===== config.mk =====
export PLATFORM = ihp-sg13g2
export DESIGN_NAME = shift_add_mult_seq_flat
export DESIGN_NICKNAME = d
export VERILOG_FILES = /design/src/rtl/shift_add_mult_seq_if.sv /design/src/rtl/shift_add_mult_seq.sv /design/src/flat_wrapper.sv
export SDC_FILE = /design/constraint.sdc
export NUM_CORES = 1
export LEC_CHECK = 0
export BUFFER_PORTS_ARGS = -buffer_cell sg13g2_buf_4
export CORE_AREA = 18 18 122 125
export CTS_CLUSTER_SIZE = 4
export DETAILED_ROUTE_END_ITERATION = 10
export DIE_AREA = 0 0 140 143
export PLACE_DENSITY = 0.77
export SETUP_SLACK_MARGIN = 0.05
export SLEW_MARGIN = 20
export SYNTH_ARGS = -nofsm -noshare
export SYNTH_HDL_FRONTEND = slang
export SYNTH_SLANG_ARGS = --single-unit

===== constraint.sdc =====
create_clock -name clk -period 1.34 [get_ports clk]
set_input_delay 0.268 -clock clk [delete_from_list [all_inputs] [get_ports clk]]
set_output_delay 0.268 -clock clk [all_outputs]
set_load 0.02 [all_outputs]

===== src/rtl/shift_add_mult_seq_if.sv =====
// Operand/result bundle for the sequential shift-add multiplier.
// The requester drives start/sgn/D/Q; the multiplier drives busy/done/out.
interface shift_add_mult_seq_if #(
   parameter int M = 8,
   parameter int N = 8
);
   logic             start;
   logic             sgn;
   logic [M-1:0]     D;
   logic [N-1:0]     Q;
   logic             busy;
   logic             done;
   logic [M+N-1:0]   out;

   modport master (
      output start, sgn, D, Q,
      input  busy, done, out
   );

   modport slave (
      input  start, sgn, D, Q,
      output busy, done, out
   );
endinterface


===== src/rtl/shift_add_mult_seq.sv =====
// Sequential shift-add multiplier, M x N bits, signed or unsigned per operation.
// Operands are reduced to magnitudes at capture, multiplied unsigned over N
// iterations, and the sign is re-applied in a final FIX cycle. Fixed latency:
// done is high N+1 clocks after the accepting start edge.
module shift_add_mult_seq #(
   parameter int M = 8,
   parameter int N = 8
) (
   input  logic                 clk,
   input  logic                 rst,
   shift_add_mult_seq_if.slave  bus
);

   localparam int CW = $clog2(N + 1);

   if (M < 2 || N < 2) begin : g_bad_params
      $error("shift_add_mult_seq: M and N must both be >= 2");
   end

   typedef enum logic [1:0] {
      IDLE = 2'd0,
      CALC = 2'd1,
      FIX  = 2'd2
   } state_t;

   state_t          state;
   logic [M:0]      acc;      // partial-product high half, with carry bit
   logic [N-1:0]    qr;       // multiplier shift register, fills with product low bits
   logic [M-1:0]    dm;       // multiplicand magnitude
   logic [CW-1:0]   cnt;      // iterations completed
   logic            neg;      // result must be negated in FIX
   logic            busy_r;
   logic            done_r;
   logic [M+N-1:0]  out_r;

   logic [M-1:0]    d_mag;
   logic [N-1:0]    q_mag;
   logic [M:0]      sum;
   logic [M+N-1:0]  prod;
   logic [M+N-1:0]  result;
   logic            last;

   // Magnitude of the incoming operands. The most-negative value negates to
   // itself, which read as unsigned is exactly 2^(width-1), so no extra bit.
   assign d_mag  = (bus.sgn && bus.D[M-1]) ? (~bus.D + M'(1)) : bus.D;
   assign q_mag  = (bus.sgn && bus.Q[N-1]) ? (~bus.Q + N'(1)) : bus.Q;

   // One add step: conditionally add the multiplicand into the carry-extended
   // accumulator, then the FSM shifts {sum, qr} right by one.
   assign sum    = acc + (qr[0] ? {1'b0, dm} : {(M+1){1'b0}});
   assign last   = (cnt == CW'(N - 1));

   // After N shifts the product is {acc[M-1:0], qr}; the carry bit is always
   // clear by then because |D|*|Q| fits in M+N bits.
   assign prod   = {acc[M-1:0], qr};
   assign result = neg ? (~prod + (M+N)'(1)) : prod;

   assign bus.busy = busy_r;
   assign bus.done = done_r;
   assign bus.out  = out_r;

   // Control FSM and datapath registers; all outputs are registered.
   always_ff @(posedge clk or negedge rst) begin
      if (!rst) begin
         state  <= IDLE;
         acc    <= '0;
         qr     <= '0;
         dm     <= '0;
         cnt    <= '0;
         neg    <= 1'b0;
         busy_r <= 1'b0;
         done_r <= 1'b0;
         out_r  <= '0;
      end else begin
         case (state)
            IDLE: begin
               // Also the done cycle: a start here chains back-to-back.
               done_r <= 1'b0;
               if (bus.start) begin
                  neg    <= bus.sgn & (bus.D[M-1] ^ bus.Q[N-1]);
                  dm     <= d_mag;
                  qr     <= q_mag;
                  acc    <= '0;
                  cnt    <= '0;
                  busy_r <= 1'b1;
                  state  <= CALC;
               end
            end
            CALC: begin
               acc <= {1'b0, sum[M:1]};
               qr  <= {sum[0], qr[N-1:1]};
               cnt <= cnt + CW'(1);
               if (last) begin
                  state <= FIX;
               end
            end
            FIX: begin
               out_r  <= result;
               done_r <= 1'b1;
               busy_r <= 1'b0;
               state  <= IDLE;
            end
            default: begin
               state  <= IDLE;
               busy_r <= 1'b0;
               done_r <= 1'b0;
            end
         endcase
      end
   end

endmodule

===== src/flat_wrapper.sv =====
// flat-port wrapper written by rule: the top's interface ports become plain ports
module shift_add_mult_seq_flat 
#(
   parameter int M = 8,
   parameter int N = 8
)
  (clk, rst, bus_start, bus_sgn, bus_D, bus_Q, bus_busy, bus_done, bus_out);
  shift_add_mult_seq_if #(.M(M), .N(N)) bus_i ();
  input  logic clk;
  input  logic rst;
  input wire logic [$bits(bus_i.start)-1:0] bus_start;
  input wire logic [$bits(bus_i.sgn)-1:0] bus_sgn;
  input wire logic [$bits(bus_i.D)-1:0] bus_D;
  input wire logic [$bits(bus_i.Q)-1:0] bus_Q;
  output wire logic [$bits(bus_i.busy)-1:0] bus_busy;
  output wire logic [$bits(bus_i.done)-1:0] bus_done;
  output wire logic [$bits(bus_i.out)-1:0] bus_out;
  assign bus_i.start = bus_start;
  assign bus_i.sgn = bus_sgn;
  assign bus_i.D = bus_D;
  assign bus_i.Q = bus_Q;
  assign bus_busy = bus_i.busy;
  assign bus_done = bus_i.done;
  assign bus_out = bus_i.out;
  shift_add_mult_seq #(.M(M), .N(N)) u_core (.clk(clk), .rst(rst), .bus(bus_i));
endmodule

# ---- After elaboration in Yosys (flattened, before gate mapping)
# Index checks and enable logic that the tools add are counted.
dict set report op_classes {
  add_sub_neg 5
  eq_ne 5
  muxes 16
  bitwise_logic 6
  reduce_logical 8
}
# cell count
set ops {}
lappend ops {{two-way mux 8 bit} 4}
lappend ops {{case mux 9 bit (2 select lines)} 1}
lappend ops {{adder 16 x 1 -> 16 bit, second input constant} 1}
lappend ops {{adder 8 x 1 -> 8 bit, second input constant} 2}
lappend ops {{two-way mux 16 bit} 1}
lappend ops {{NOT 16 bit} 1}
lappend ops {{NOT 8 bit} 2}
lappend ops {{case mux 8 bit (2 select lines)} 1}
lappend ops {{adder 9 bit} 1}
lappend ops {{two-way mux 9 bit} 1}
lappend ops {{case mux 4 bit (2 select lines)} 1}
lappend ops {{AND reduction 2 bit} 4}
lappend ops {{adder 4 x 1 -> 4 bit, second input constant} 1}
lappend ops {{== test 4 x 3 -> 1 bit, second input constant} 1}
lappend ops {{two-way mux 2 bit} 2}
lappend ops {{two-way mux 4 bit} 1}
lappend ops {{case mux 1 bit (2 select lines)} 2}
lappend ops {{case mux 2 bit (2 select lines)} 1}
lappend ops {{== test 2 x 1 -> 1 bit, second input constant} 1}
lappend ops {{== test 2 bit, second input constant} 1}
lappend ops {{logical AND 1 bit} 2}
lappend ops {{zero test 2 bit} 1}
lappend ops {{inequality test 2 x 1 -> 1 bit, second input constant} 1}
lappend ops {{inequality test 2 bit, second input constant} 1}
lappend ops {{other kinds (5)} 5}
dict set report totals {
  ff_bits 50
  inputBits 20
  elab_cells 49
}

# ---- Logic depth before layout (Yosys ltp)
# Gate-level depths: netlist of the first run.
dict set report logic_depth {
  ltp_word 5
  ltp_mapped 8
  depth_no_buf 7
}

# ---- Worst setup path before layout of the first run
# OpenSTA, ideal clock, no wires.
dict set report synth_path {
  kind {reg-to-reg}
  start {reg u_core.qr[1]}
  end {reg u_core.out_r[15], in the netlist u_core.bus.out[15]}
  arrival_ns 1.176
  t_required_ns 1.214
  slack_ns 0.038
  path_stages_with_launch 8
  path_buffers 0
  path_cell_list {dfrbpq_1 > or4_1 > nor4_2 > nand3_1 > or3_1 > o21ai_1 > xnor2_1 > o21ai_1}
}
dict set report synth_via {
  elab_chain_len 3
}
# element line
set synth_rtl {}
lappend synth_rtl {{start: declaration} shift_add_mult_seq.sv:28} ;# logic [N-1:0] qr;
lappend synth_rtl {{start signal: assignment} shift_add_mult_seq.sv:82} ;# qr <= q_mag;
lappend synth_rtl {{start signal: assignment} shift_add_mult_seq.sv:91} ;# qr <= {sum[0], qr[N-1:1]};
lappend synth_rtl {{NOT 16 bit} shift_add_mult_seq.sv:56} ;# assign result = neg ? (~prod + (M+N)'(1)) : prod;
lappend synth_rtl {{adder 16 x 1 -> 16 bit} shift_add_mult_seq.sv:56}
lappend synth_rtl {{two-way mux 16 bit} shift_add_mult_seq.sv:56}
lappend synth_rtl {{end signal: assignment} shift_add_mult_seq.sv:98} ;# out_r <= result;
lappend synth_rtl {{end: declaration} shift_add_mult_seq.sv:34} ;# logic [M+N-1:0] out_r;
# Every way passes these cells.
# A chain may end at the register's enable or synchronous reset.

# ---- Final worst setup path of the first run
dict set report layout_path {
  start {reg u_core.dm[1]}
  end {reg u_core.acc[7]}
}
dict set report layout_via {
  elab_chain_len 3
}
# element line
set layout_rtl {}
lappend layout_rtl {{start: declaration} shift_add_mult_seq.sv:29} ;# logic [M-1:0] dm;
lappend layout_rtl {{start signal: assignment} shift_add_mult_seq.sv:81} ;# dm <= d_mag;
lappend layout_rtl {{two-way mux 8 bit} shift_add_mult_seq.sv:50} ;# assign sum = acc + (qr[0] ? {1'b0, dm} : {(M+1){1'b0}});
lappend layout_rtl {{adder 9 bit} shift_add_mult_seq.sv:50}
lappend layout_rtl {{case mux 9 bit (2 select lines)} shift_add_mult_seq.sv:75} ;# case (state)
lappend layout_rtl {{end signal: assignment} shift_add_mult_seq.sv:90} ;# acc <= {1'b0, sum[M:1]};
lappend layout_rtl {{end: declaration} shift_add_mult_seq.sv:27} ;# logic [M:0] acc;
# Every way passes these cells.

==> results.json, run 1 <==
{
  "min_path_cells": 3,
  "drt-metal2-wl_um": 5110,
  "timing.rr.start": "u_core.dm[1]$_DFFE_PN0P_",
  "worst-setup-path-type": "reg -> reg",
  "fp.coreArea_mm2": 0.0110,
  "fin_worst_skew_ns": 0.00552,
  "rsz0062_at_grt": "true",
  "fin_cells": 446,
  "rr_endpoint": "u_core.acc[7]$_DFFE_PN0P_",
  "utilization": 0.576,
  "cts_max_level": 3,
  "clock.fmax_mhz": 778,
  "initial_core_util": 0.478,
  "final.period_utilization": 0.959,
  "fin_setup_tns_ns": 0,
  "synth_cell_types": 26,
  "ff2ff_setup_slack_ns": 0.06,
  "die_area_mm2": 0.0200,
  "cp-start-kind": "register",
  "clkSinkCount": 49,
  "syn_area_mm2": 0.00525,
  "ctsHoldBuffers": 0,
  "syn_to_final_growth_pct": 20.5,
  "grt_pass1_wl_um": 15100,
  "rr_worst_depth": 9,
  "die_x_um": 140,
  "timing.critical_path.arrival_ns": 1.40,
  "final_hold_viol_count": 0,
  "nWellTaps": 0,
  "syn_area_per_cell_um2": 15.0,
  "min_path_type": "in -> reg",
  "max_slew.worst_pin.slew_ns": 0.299,
  "end_kind": "register",
  "synth.most_common_cell": "nand2_1",
  "slew_violations": 0,
  "ys.flop_type": "dfrbpq_1",
  "drtPass1Iterations": 4,
  "wl_um": 9650,
  "vias": 2625,
  "synth_seq_cells": 49,
  "antennaDiodeCount": 0,
  "portBuffers": 37,
  "wl_metal3_um": 4340,
  "syn_inst": 350,
  "clk_latency_ns": 0.23,
  "die_y_um": 143,
  "cp_max_fo": 5,
  "period_needed_ns": 1.28,
  "std_cell_rows": 28,
  "min-delay-start": "bus_D[7]",
  "drive_gt1_frac": 0.155,
  "wl_metal4_um": 209,
  "dr.first_iter.drc_count": 181,
  "fin_nets": 461,
  "cts_buffer_depth": 2,
  "cts_tree": "built",
  "yosysSeqAreaShare": 0.457,
  "synthTopCellsByCount": "53 x nand2_1, 50 x o21ai_1, 49 x dfrbpq_1, 27 x nor2_1, 25 x a21oi_1",
  "critPathRequiredTime_ns": 1.46,
  "drc_errors": 0,
  "antenna_found_initial": 0,
  "max_slew_margin": 0.881,
  "grt_max_degree": 9,
  "drv_cap": 0,
  "cts-root-buf": "buf_4",
  "antenna_left": 0,
  "wl_per_cell_um": 21.6,
  "setup_viol": 0,
  "grt_overflow": 0,
  "post-dp-hpwl_um": 7650,
  "peakVddDrop_v": 0.00925,
  "via_per_inst": 5.89,
  "yosysWarnings": 1,
  "holdWs_ns": 0.227,
  "path_clk_slew_ns": 0.05,
  "io_pins": 38,
  "netlist.area_leader.share": 0.457,
  "cts-buffers-inserted": 9,
  "dp_cells": 419,
  "yosys.area.top_type": "dfrbpq_1",
  "gp_congestion": 0.474,
  "status": "completed",
  "drv_fanout": 0,
  "leakagePower_uw": 0.323,
  "holdPathEnd": "u_core.dm[7]$_DFFE_PN0P_",
  "groute.usage.overall": 0.0660,
  "grt_pass1_vias": 2601,
  "synthTopCellsByArea": "dfrbpq_1 46%, o21ai_1 8.6%, nand2_1 7.3%",
  "synth_nets": 370,
  "p_per_area_mw_per_mm2": 1010
}
## cells by family after synthesis
kind of cell / after synthesis / share of synthesized area
DFF: 49 / 0.457
AOI/OAI and AO/OA: 91 / 0.169
buffers and inverters: 29 / 0.0349
and+or+nand+nor: 140 / 0.224
muxes: 2 / 0.00691
xor gates and xnor gates: 39 / 0.108
## critical path: stages (launching register included)
cell and delay (ns):
dfrbpq_2 0.21, a22oi_1 0.09, o21ai_1 0.14, buf_1 0.12, nand2b_2 0.05, a221oi_1 0.13
buf_2 0.14, nand2_1 0.06, a221oi_1 0.14, or2_1 0.10
## layer usage
layer   vias to the layer above  GRT usage  part of all wire
Metal1                     1415          -                 -
Metal2                     1175      0.163              0.53
Metal3                       35      0.107              0.45
Metal4                        0   0.000723             0.022
Metal5                        -          0                 0
## cell type report
class                           instances  area (um^2)
Clock buffer                            9          131
Clock inverter                          7         38.1
Fill cell                             605         4650
Inverter                               15         81.6
Multi-Input combinational cell        272         2690
Sequential cell                        49         2410
Timing Repair Buffer                   94          980
## where the power goes
| part | internal (uW) | switching (uW) |
|---|---|---|
| Combinational | 1220 | 1390 |
| Clock | 263 | 315 |
| Sequential | 2870 | 354 |
## layout by cell type, fill, tap and decap left out, drive strengths merged
cell    count
nor4        4
nand4       3
nand2b      8
xor2       18
a221oi      6
nand2      53
a22oi       3
xnor2      21
nand3b      2
or4         1
mux2        2
inv        22
nor2b       8
a21oi      25
and2        6
nor2       27
o21ai      50
nand3      14
dfrbpq     49
nor3        7
buf       103
a21o        7
or2         5
or3         2
## per-stage QoR
step	cell area, um^2	power [uW]	worst slack, ns
after floorplan	5250	4820	0.0377
after global placement	6040	5620	0.0454
after detailed placement	6040	5700	-0.0128
after CTS	6230	6320	0.0569
after global routing	6330	6830	-0.0515
final	6330	6410	0.0552
## worst max path at each step
stage | startpoint | to | slack [ns] | depth (start not counted)
floorplan | u_core.qr[1]$_DFFE_PN0P_ | u_core.bus.out[15]$_DFFE_PN0P_ | 0.04 | 7
global placement | u_core.dm[1]$_DFFE_PN0P_ | u_core.acc[7]$_DFFE_PN0P_ | 0.05 | 8
detailed placement | u_core.dm[1]$_DFFE_PN0P_ | u_core.acc[5]$_DFFE_PN0P_ | -0.01 | 8
CTS | u_core.acc[1]$_DFFE_PN0P_ | u_core.acc[5]$_DFFE_PN0P_ | 0.06 | 8
global route | u_core.dm[1]$_DFFE_PN0P_ | u_core.acc[7]$_DFFE_PN0P_ | -0.05 | 9
finish | u_core.dm[1]$_DFFE_PN0P_ | u_core.acc[7]$_DFFE_PN0P_ | 0.06 | 9
## state kept, by name, summed over array words and instances (netlist names)
name,count
u_core.bus.out,16
u_core.acc,8
u_core.dm,8
u_core.qr,8
u_core.cnt,4
u_core.state,2
u_core.bus.busy,1
u_core.bus.done,1
u_core.neg,1
## timing repair
action	4_1_cts	5_1_grt
pin swaps	3	14
gates resized for setup	2	11
endpoints found under the setup margin	3	8
setup buffers	2	9
(Power assumes the default switching activity.)
==> run 2: changes to the inputs <==
--- a/config.mk
+++ b/config.mk
@@ -5,12 +5,12 @@
 export SDC_FILE = /design/constraint.sdc
 export NUM_CORES = 1
 export LEC_CHECK = 0
-export BUFFER_PORTS_ARGS = -buffer_cell sg13g2_buf_4
 export CORE_AREA = 18 18 122 125
 export CTS_CLUSTER_SIZE = 4
 export DETAILED_ROUTE_END_ITERATION = 10
 export DIE_AREA = 0 0 140 143
-export PLACE_DENSITY = 0.77
+export DONT_BUFFER_PORTS = 1
+export PLACE_DENSITY = 0.73
 export SETUP_SLACK_MARGIN = 0.05
 export SLEW_MARGIN = 20
 export SYNTH_ARGS = -nofsm -noshare
==> results.json, run 2 (synthesized netlist as in run 1, its figures left out) <==
{
  "nWellTaps": 0,
  "fin_worst_skew_ns": 0.0101,
  "critPathSlowestCell": "or4_1",
  "timing.critical_path.arrival_ns": 1.37,
  "via_per_inst": 6.18,
  "cts-buffers-inserted": 9,
  "die_area_mm2": 0.0200,
  "min_path_type": "in -> reg",
  "grt_overflow": 0,
  "worst-setup-path-type": "reg -> reg",
  "drtPass1Iterations": 4,
  "utilization": 0.520,
  "die_x_um": 140,
  "max_slew_margin": 0.891,
  "cts_max_level": 3,
  "vias": 2479,
  "portBuffers": 0,
  "cts_tree": "built",
  "cp_top_family": "simple AND/OR/NAND/NOR gates",
  "grt_max_degree": 50,
  "drc_errors": 0,
  "clkSinkCount": 49,
  "final_common_cell": "nand2_1",
  "cp_max_fo": 2,
  "cts-root-buf": "buf_4",
  "dr.first_iter.drc_count": 122,
  "drive_gt1_frac": 0.0574,
  "antenna_left": 0,
  "io_pins": 38,
  "path_common_cell": "o21ai_1",
  "largest_reg_flops": 16,
  "total_power_uw": 6100,
  "fin_cells": 401,
  "grt_pass1_wl_um": 14900,
  "period_needed_ns": 1.27,
  "crit_buf_inv": 0,
  "antennaDiodeCount": 0,
  "end_kind": "register",
  "final.period_utilization": 0.944,
  "die_y_um": 143,
  "rsz0062_at_grt": "true",
  "fp.coreArea_mm2": 0.0110,
  "antenna_found_initial": 0,
  "final_cell_mix": "52 x nand2_1, 50 x o21ai_1, 45 x buf_1",
  "critPathRequiredTime_ns": 1.45,
  "leakagePower_uw": 0.351,
  "dp_cells": 372,
  "groute.usage.overall": 0.0654,
  "cpPeakStageDelay_ns": 0.22,
  "cts_buffer_depth": 2,
  "status": "completed",
  "p_per_area_mw_per_mm2": 1070,
  "clk_latency_ns": 0.23,
  "std_cell_rows": 28,
  "max_slew.worst_pin.slew_ns": 0.272,
  "fin_nets": 416,
  "path_cells": "or4_1 > nor4_2 > nand3_1 > or3_1 > o21ai_1 > xnor2_1 > o21ai_1",
  "clock.fmax_mhz": 790,
  "syn_to_final_growth_pct": 8.71,
  "final_hold_viol_count": 0,
  "gp_congestion": 0.478,
  "grt_pass1_vias": 2445,
  "slew_violations": 0,
  "path_clk_slew_ns": 0.05,
  "cp-start-kind": "register",
  "drv_cap": 0,
  "setup_viol": 0,
  "peakVddDrop_v": 0.00927,
  "wl_per_cell_um": 22.5,
  "drv_fanout": 0,
  "post-dp-hpwl_um": 6870,
  "initial_core_util": 0.478,
  "wl_um": 9020,
  "fin_setup_tns_ns": 0
}
==> run 2: changes by cell type in the layout (fill, tap and decap cells not counted), sizes merged <==
cell	change
buf	-45
==> run 2: final timing paths <==
path,from,endpoint,slack [ns],cells past startpoint
min,bus_D[7],u_core.dm[7]$_DFFE_PN0P_,0.13,2
max,u_core.qr[3]$_DFFE_PN0P_,u_core.bus.out[15]$_DFFE_PN0P_,0.07,7
max in group asynchronous,rst,u_core.acc[5]$_DFFE_PN0P_,1.17,0
min reg2reg,u_core.cnt[3]$_DFFE_PN0P_,u_core.state[1]$_DFFE_PN0P_,0.31,1
min in group asynchronous,rst,u_core.qr[7]$_DFFE_PN0P_,0.14,0
max reg2reg,u_core.qr[3]$_DFFE_PN0P_,u_core.bus.out[15]$_DFFE_PN0P_,0.07,7
==> run 2: what timing repair did <==
| action | 4_1_cts | 5_1_grt |
|---|---|---|
| setup buffers | 2 | 11 |
| gates resized for setup | 1 | 10 |
| endpoints found under the setup margin | 3 | 10 |
| pin swaps | 2 | 13 |
| hold buffers | 0 | 0 |
==> run 2: layer usage <==
layer | vias to the layer above | routed length, um | GRT usage
Metal1 | 1322 | - | -
Metal2 | 1112 | 4560 | 0.166
Metal3 | 41 | 4150 | 0.104
Metal4 | 4 | 258 | 0
Metal5 | - | 51 | 0
==> run 2: layout make-up <==
cell class | count | area [um^2]
clock buffers | 9 | 131
fillers | 636 | 5270
multi-input cells | 272 | 2680
repair buffers | 49 | 363
clock inverters | 7 | 38.1
inverters | 15 | 81.6
flip-flops and latches | 49 | 2410
==> run 2: per-stage QoR <==
| step | hold WS (ns) | area (um^2) | worst slack [ns] |
|---|---|---|---|
| after global placement | 0.293 | 5410 | 0.0542 |
| after floorplan | 0.272 | 5250 | 0.0377 |
| final | 0.133 | 5710 | 0.0749 |
| after detailed placement | 0.291 | 5410 | 0.00246 |
| after CTS | 0.118 | 5600 | 0.0530 |
| after global routing | 0.0958 | 5710 | -0.0512 |
==> run 2: report_power, final <==
group / internal (uW) / total, uW / switching, uW
registers: 2870 / 3340 / 465
logic: 988 / 2170 / 1180
clock network: 264 / 591 / 327
==> run 3: changes to the inputs <==
--- a/config.mk
+++ b/config.mk
@@ -10,6 +10,7 @@
 export DETAILED_ROUTE_END_ITERATION = 10
 export DIE_AREA = 0 0 140 143
 export DONT_BUFFER_PORTS = 1
+export MAX_ROUTING_LAYER = Metal4
 export PLACE_DENSITY = 0.73
 export SETUP_SLACK_MARGIN = 0.05
 export SLEW_MARGIN = 20
==> results.json, run 3 (synthesized netlist as in run 1, its figures left out) <==
{
  "drtPass1Iterations": 4,
  "holdWs_ns": 0.127,
  "timing.critical_path.arrival_ns": 1.38,
  "end_kind": "register",
  "largest_reg_flops": 16,
  "wl_um": 9030,
  "dr.first_iter.drc_count": 141,
  "antenna_left": 0,
  "total_power_uw": 6100,
  "gp_congestion": 0.593,
  "max_slew_margin": 0.889,
  "cts-buffers-inserted": 9,
  "grt_overflow": 0,
  "fin_nets": 416,
  "final.period_utilization": 0.945,
  "cp_max_fo": 2,
  "grt_max_degree": 50,
  "path_clk_slew_ns": 0.05,
  "fin_area_mm2": 0.00571,
  "fp.coreArea_mm2": 0.0110,
  "io_pins": 38,
  "final_common_cell": "nand2_1",
  "peakVddDrop_v": 0.00928,
  "syn_to_final_growth_pct": 8.71,
  "cts-root-buf": "buf_4",
  "initial_core_util": 0.478,
  "clkSinkCount": 49,
  "wl_per_cell_um": 22.5,
  "groute.usage.overall": 0.0913,
  "std_cell_rows": 28,
  "p_per_area_mw_per_mm2": 1070,
  "utilization": 0.520,
  "drc_errors": 0,
  "post-dp-hpwl_um": 6870,
  "clk_latency_ns": 0.23,
  "fin_setup_tns_ns": 0,
  "drive_gt1_frac": 0.0574,
  "clock.fmax_mhz": 790,
  "nFillCells": 636,
  "period_needed_ns": 1.27,
  "grt_pass1_vias": 2462,
  "max_slew.worst_pin.slew_ns": 0.279,
  "antenna_found_initial": 0,
  "min_path_type": "in -> async",
  "drv_fanout": 0,
  "leakagePower_uw": 0.351,
  "critPathRequiredTime_ns": 1.45,
  "setup_viol": 0,
  "rsz0062_at_grt": "true",
  "die_y_um": 143,
  "final_hold_viol_count": 0,
  "die_area_mm2": 0.0200,
  "nWellTaps": 0,
  "antennaDiodeCount": 0,
  "portBuffers": 0,
  "cts_buffer_depth": 2,
  "die_x_um": 140,
  "worst-setup-path-type": "reg -> reg",
  "cts_max_level": 3,
  "via_per_inst": 6.18,
  "final_cell_mix": "52 x nand2_1, 50 x o21ai_1, 45 x buf_1",
  "grt_pass1_wl_um": 14900,
  "cp-start-kind": "register",
  "vias": 2479,
  "cts_tree": "built",
  "drv_cap": 0,
  "postPlaceCellArea_mm2": 0.00541,
  "fin_worst_skew_ns": 0.00958,
  "slew_violations": 0,
  "status": "completed"
}
[run 3: power by group]
group	total (uW)	switching, uW	internal (uW)
clock	597	333	263
combinational	2160	1170	988
sequential	3340	466	2870
total	6100	1970	4120
[run 3: through the flow]
stage | worst slack, ns | cells
2_1_floorplan | 0.0377 | 350
3_3_place_gp | 0.0542 | 372
3_5_place_dp | 0.00246 | 372
4_1_cts | 0.0530 | 390
5_1_grt | -0.0512 | 401
6_report | 0.0736 | 401
[run 3: final cells by class]
cell class,instances,area [um^2],area share
clock buffer,9,131,0.0229
clock inverter,7,38.1,0.00668
inverter,15,81.6,0.0143
multi-input combinational,272,2680,0.470
sequential,49,2410,0.422
timing repair buffer,49,363,0.0636
[run 3: critical path: stages, from the launching register on]
cell,delay [ns]
dfrbpq_1,0.18
or4_1,0.22
nor4_2,0.17
nand3_1,0.12
or3_1,0.17
o21ai_1,0.11
xnor2_1,0.11
o21ai_1,0.06
[run 3: path summary, 6_finish.rpt]
path | depth (start not counted) | from | slack, ns | endpoint
max in group asynchronous | 0 | rst | 1.18 | u_core.acc[5]$_DFFE_PN0P_
worst max-delay path | 7 | u_core.qr[3]$_DFFE_PN0P_ | 0.07 | u_core.bus.out[15]$_DFFE_PN0P_
worst min-delay path | 0 | rst | 0.13 | u_core.qr[7]$_DFFE_PN0P_
min in group clk | 2 | bus_D[7] | 0.13 | u_core.dm[7]$_DFFE_PN0P_
worst max register to register | 7 | u_core.qr[3]$_DFFE_PN0P_ | 0.07 | u_core.bus.out[15]$_DFFE_PN0P_
worst min register to register | 1 | u_core.cnt[3]$_DFFE_PN0P_ | 0.31 | u_core.state[1]$_DFFE_PN0P_
[run 3: routing by layer]
metal | vias up | global-route usage | wire [um]
Metal1 | 1325 | - | -
Metal2 | 1107 | 0.165 | 4670
Metal3 | 47 | 0.104 | 4190
Metal4 | 0 | 0 | 176
Metal5 | - | - | 0
[run 3: what timing repair did]
item | in CTS | in global routing
endpoints found under the setup margin | 3 | 10
setup buffers | 2 | 11
pin swaps | 2 | 13
resized for setup | 1 | 10
hold buffers | 0 | 0
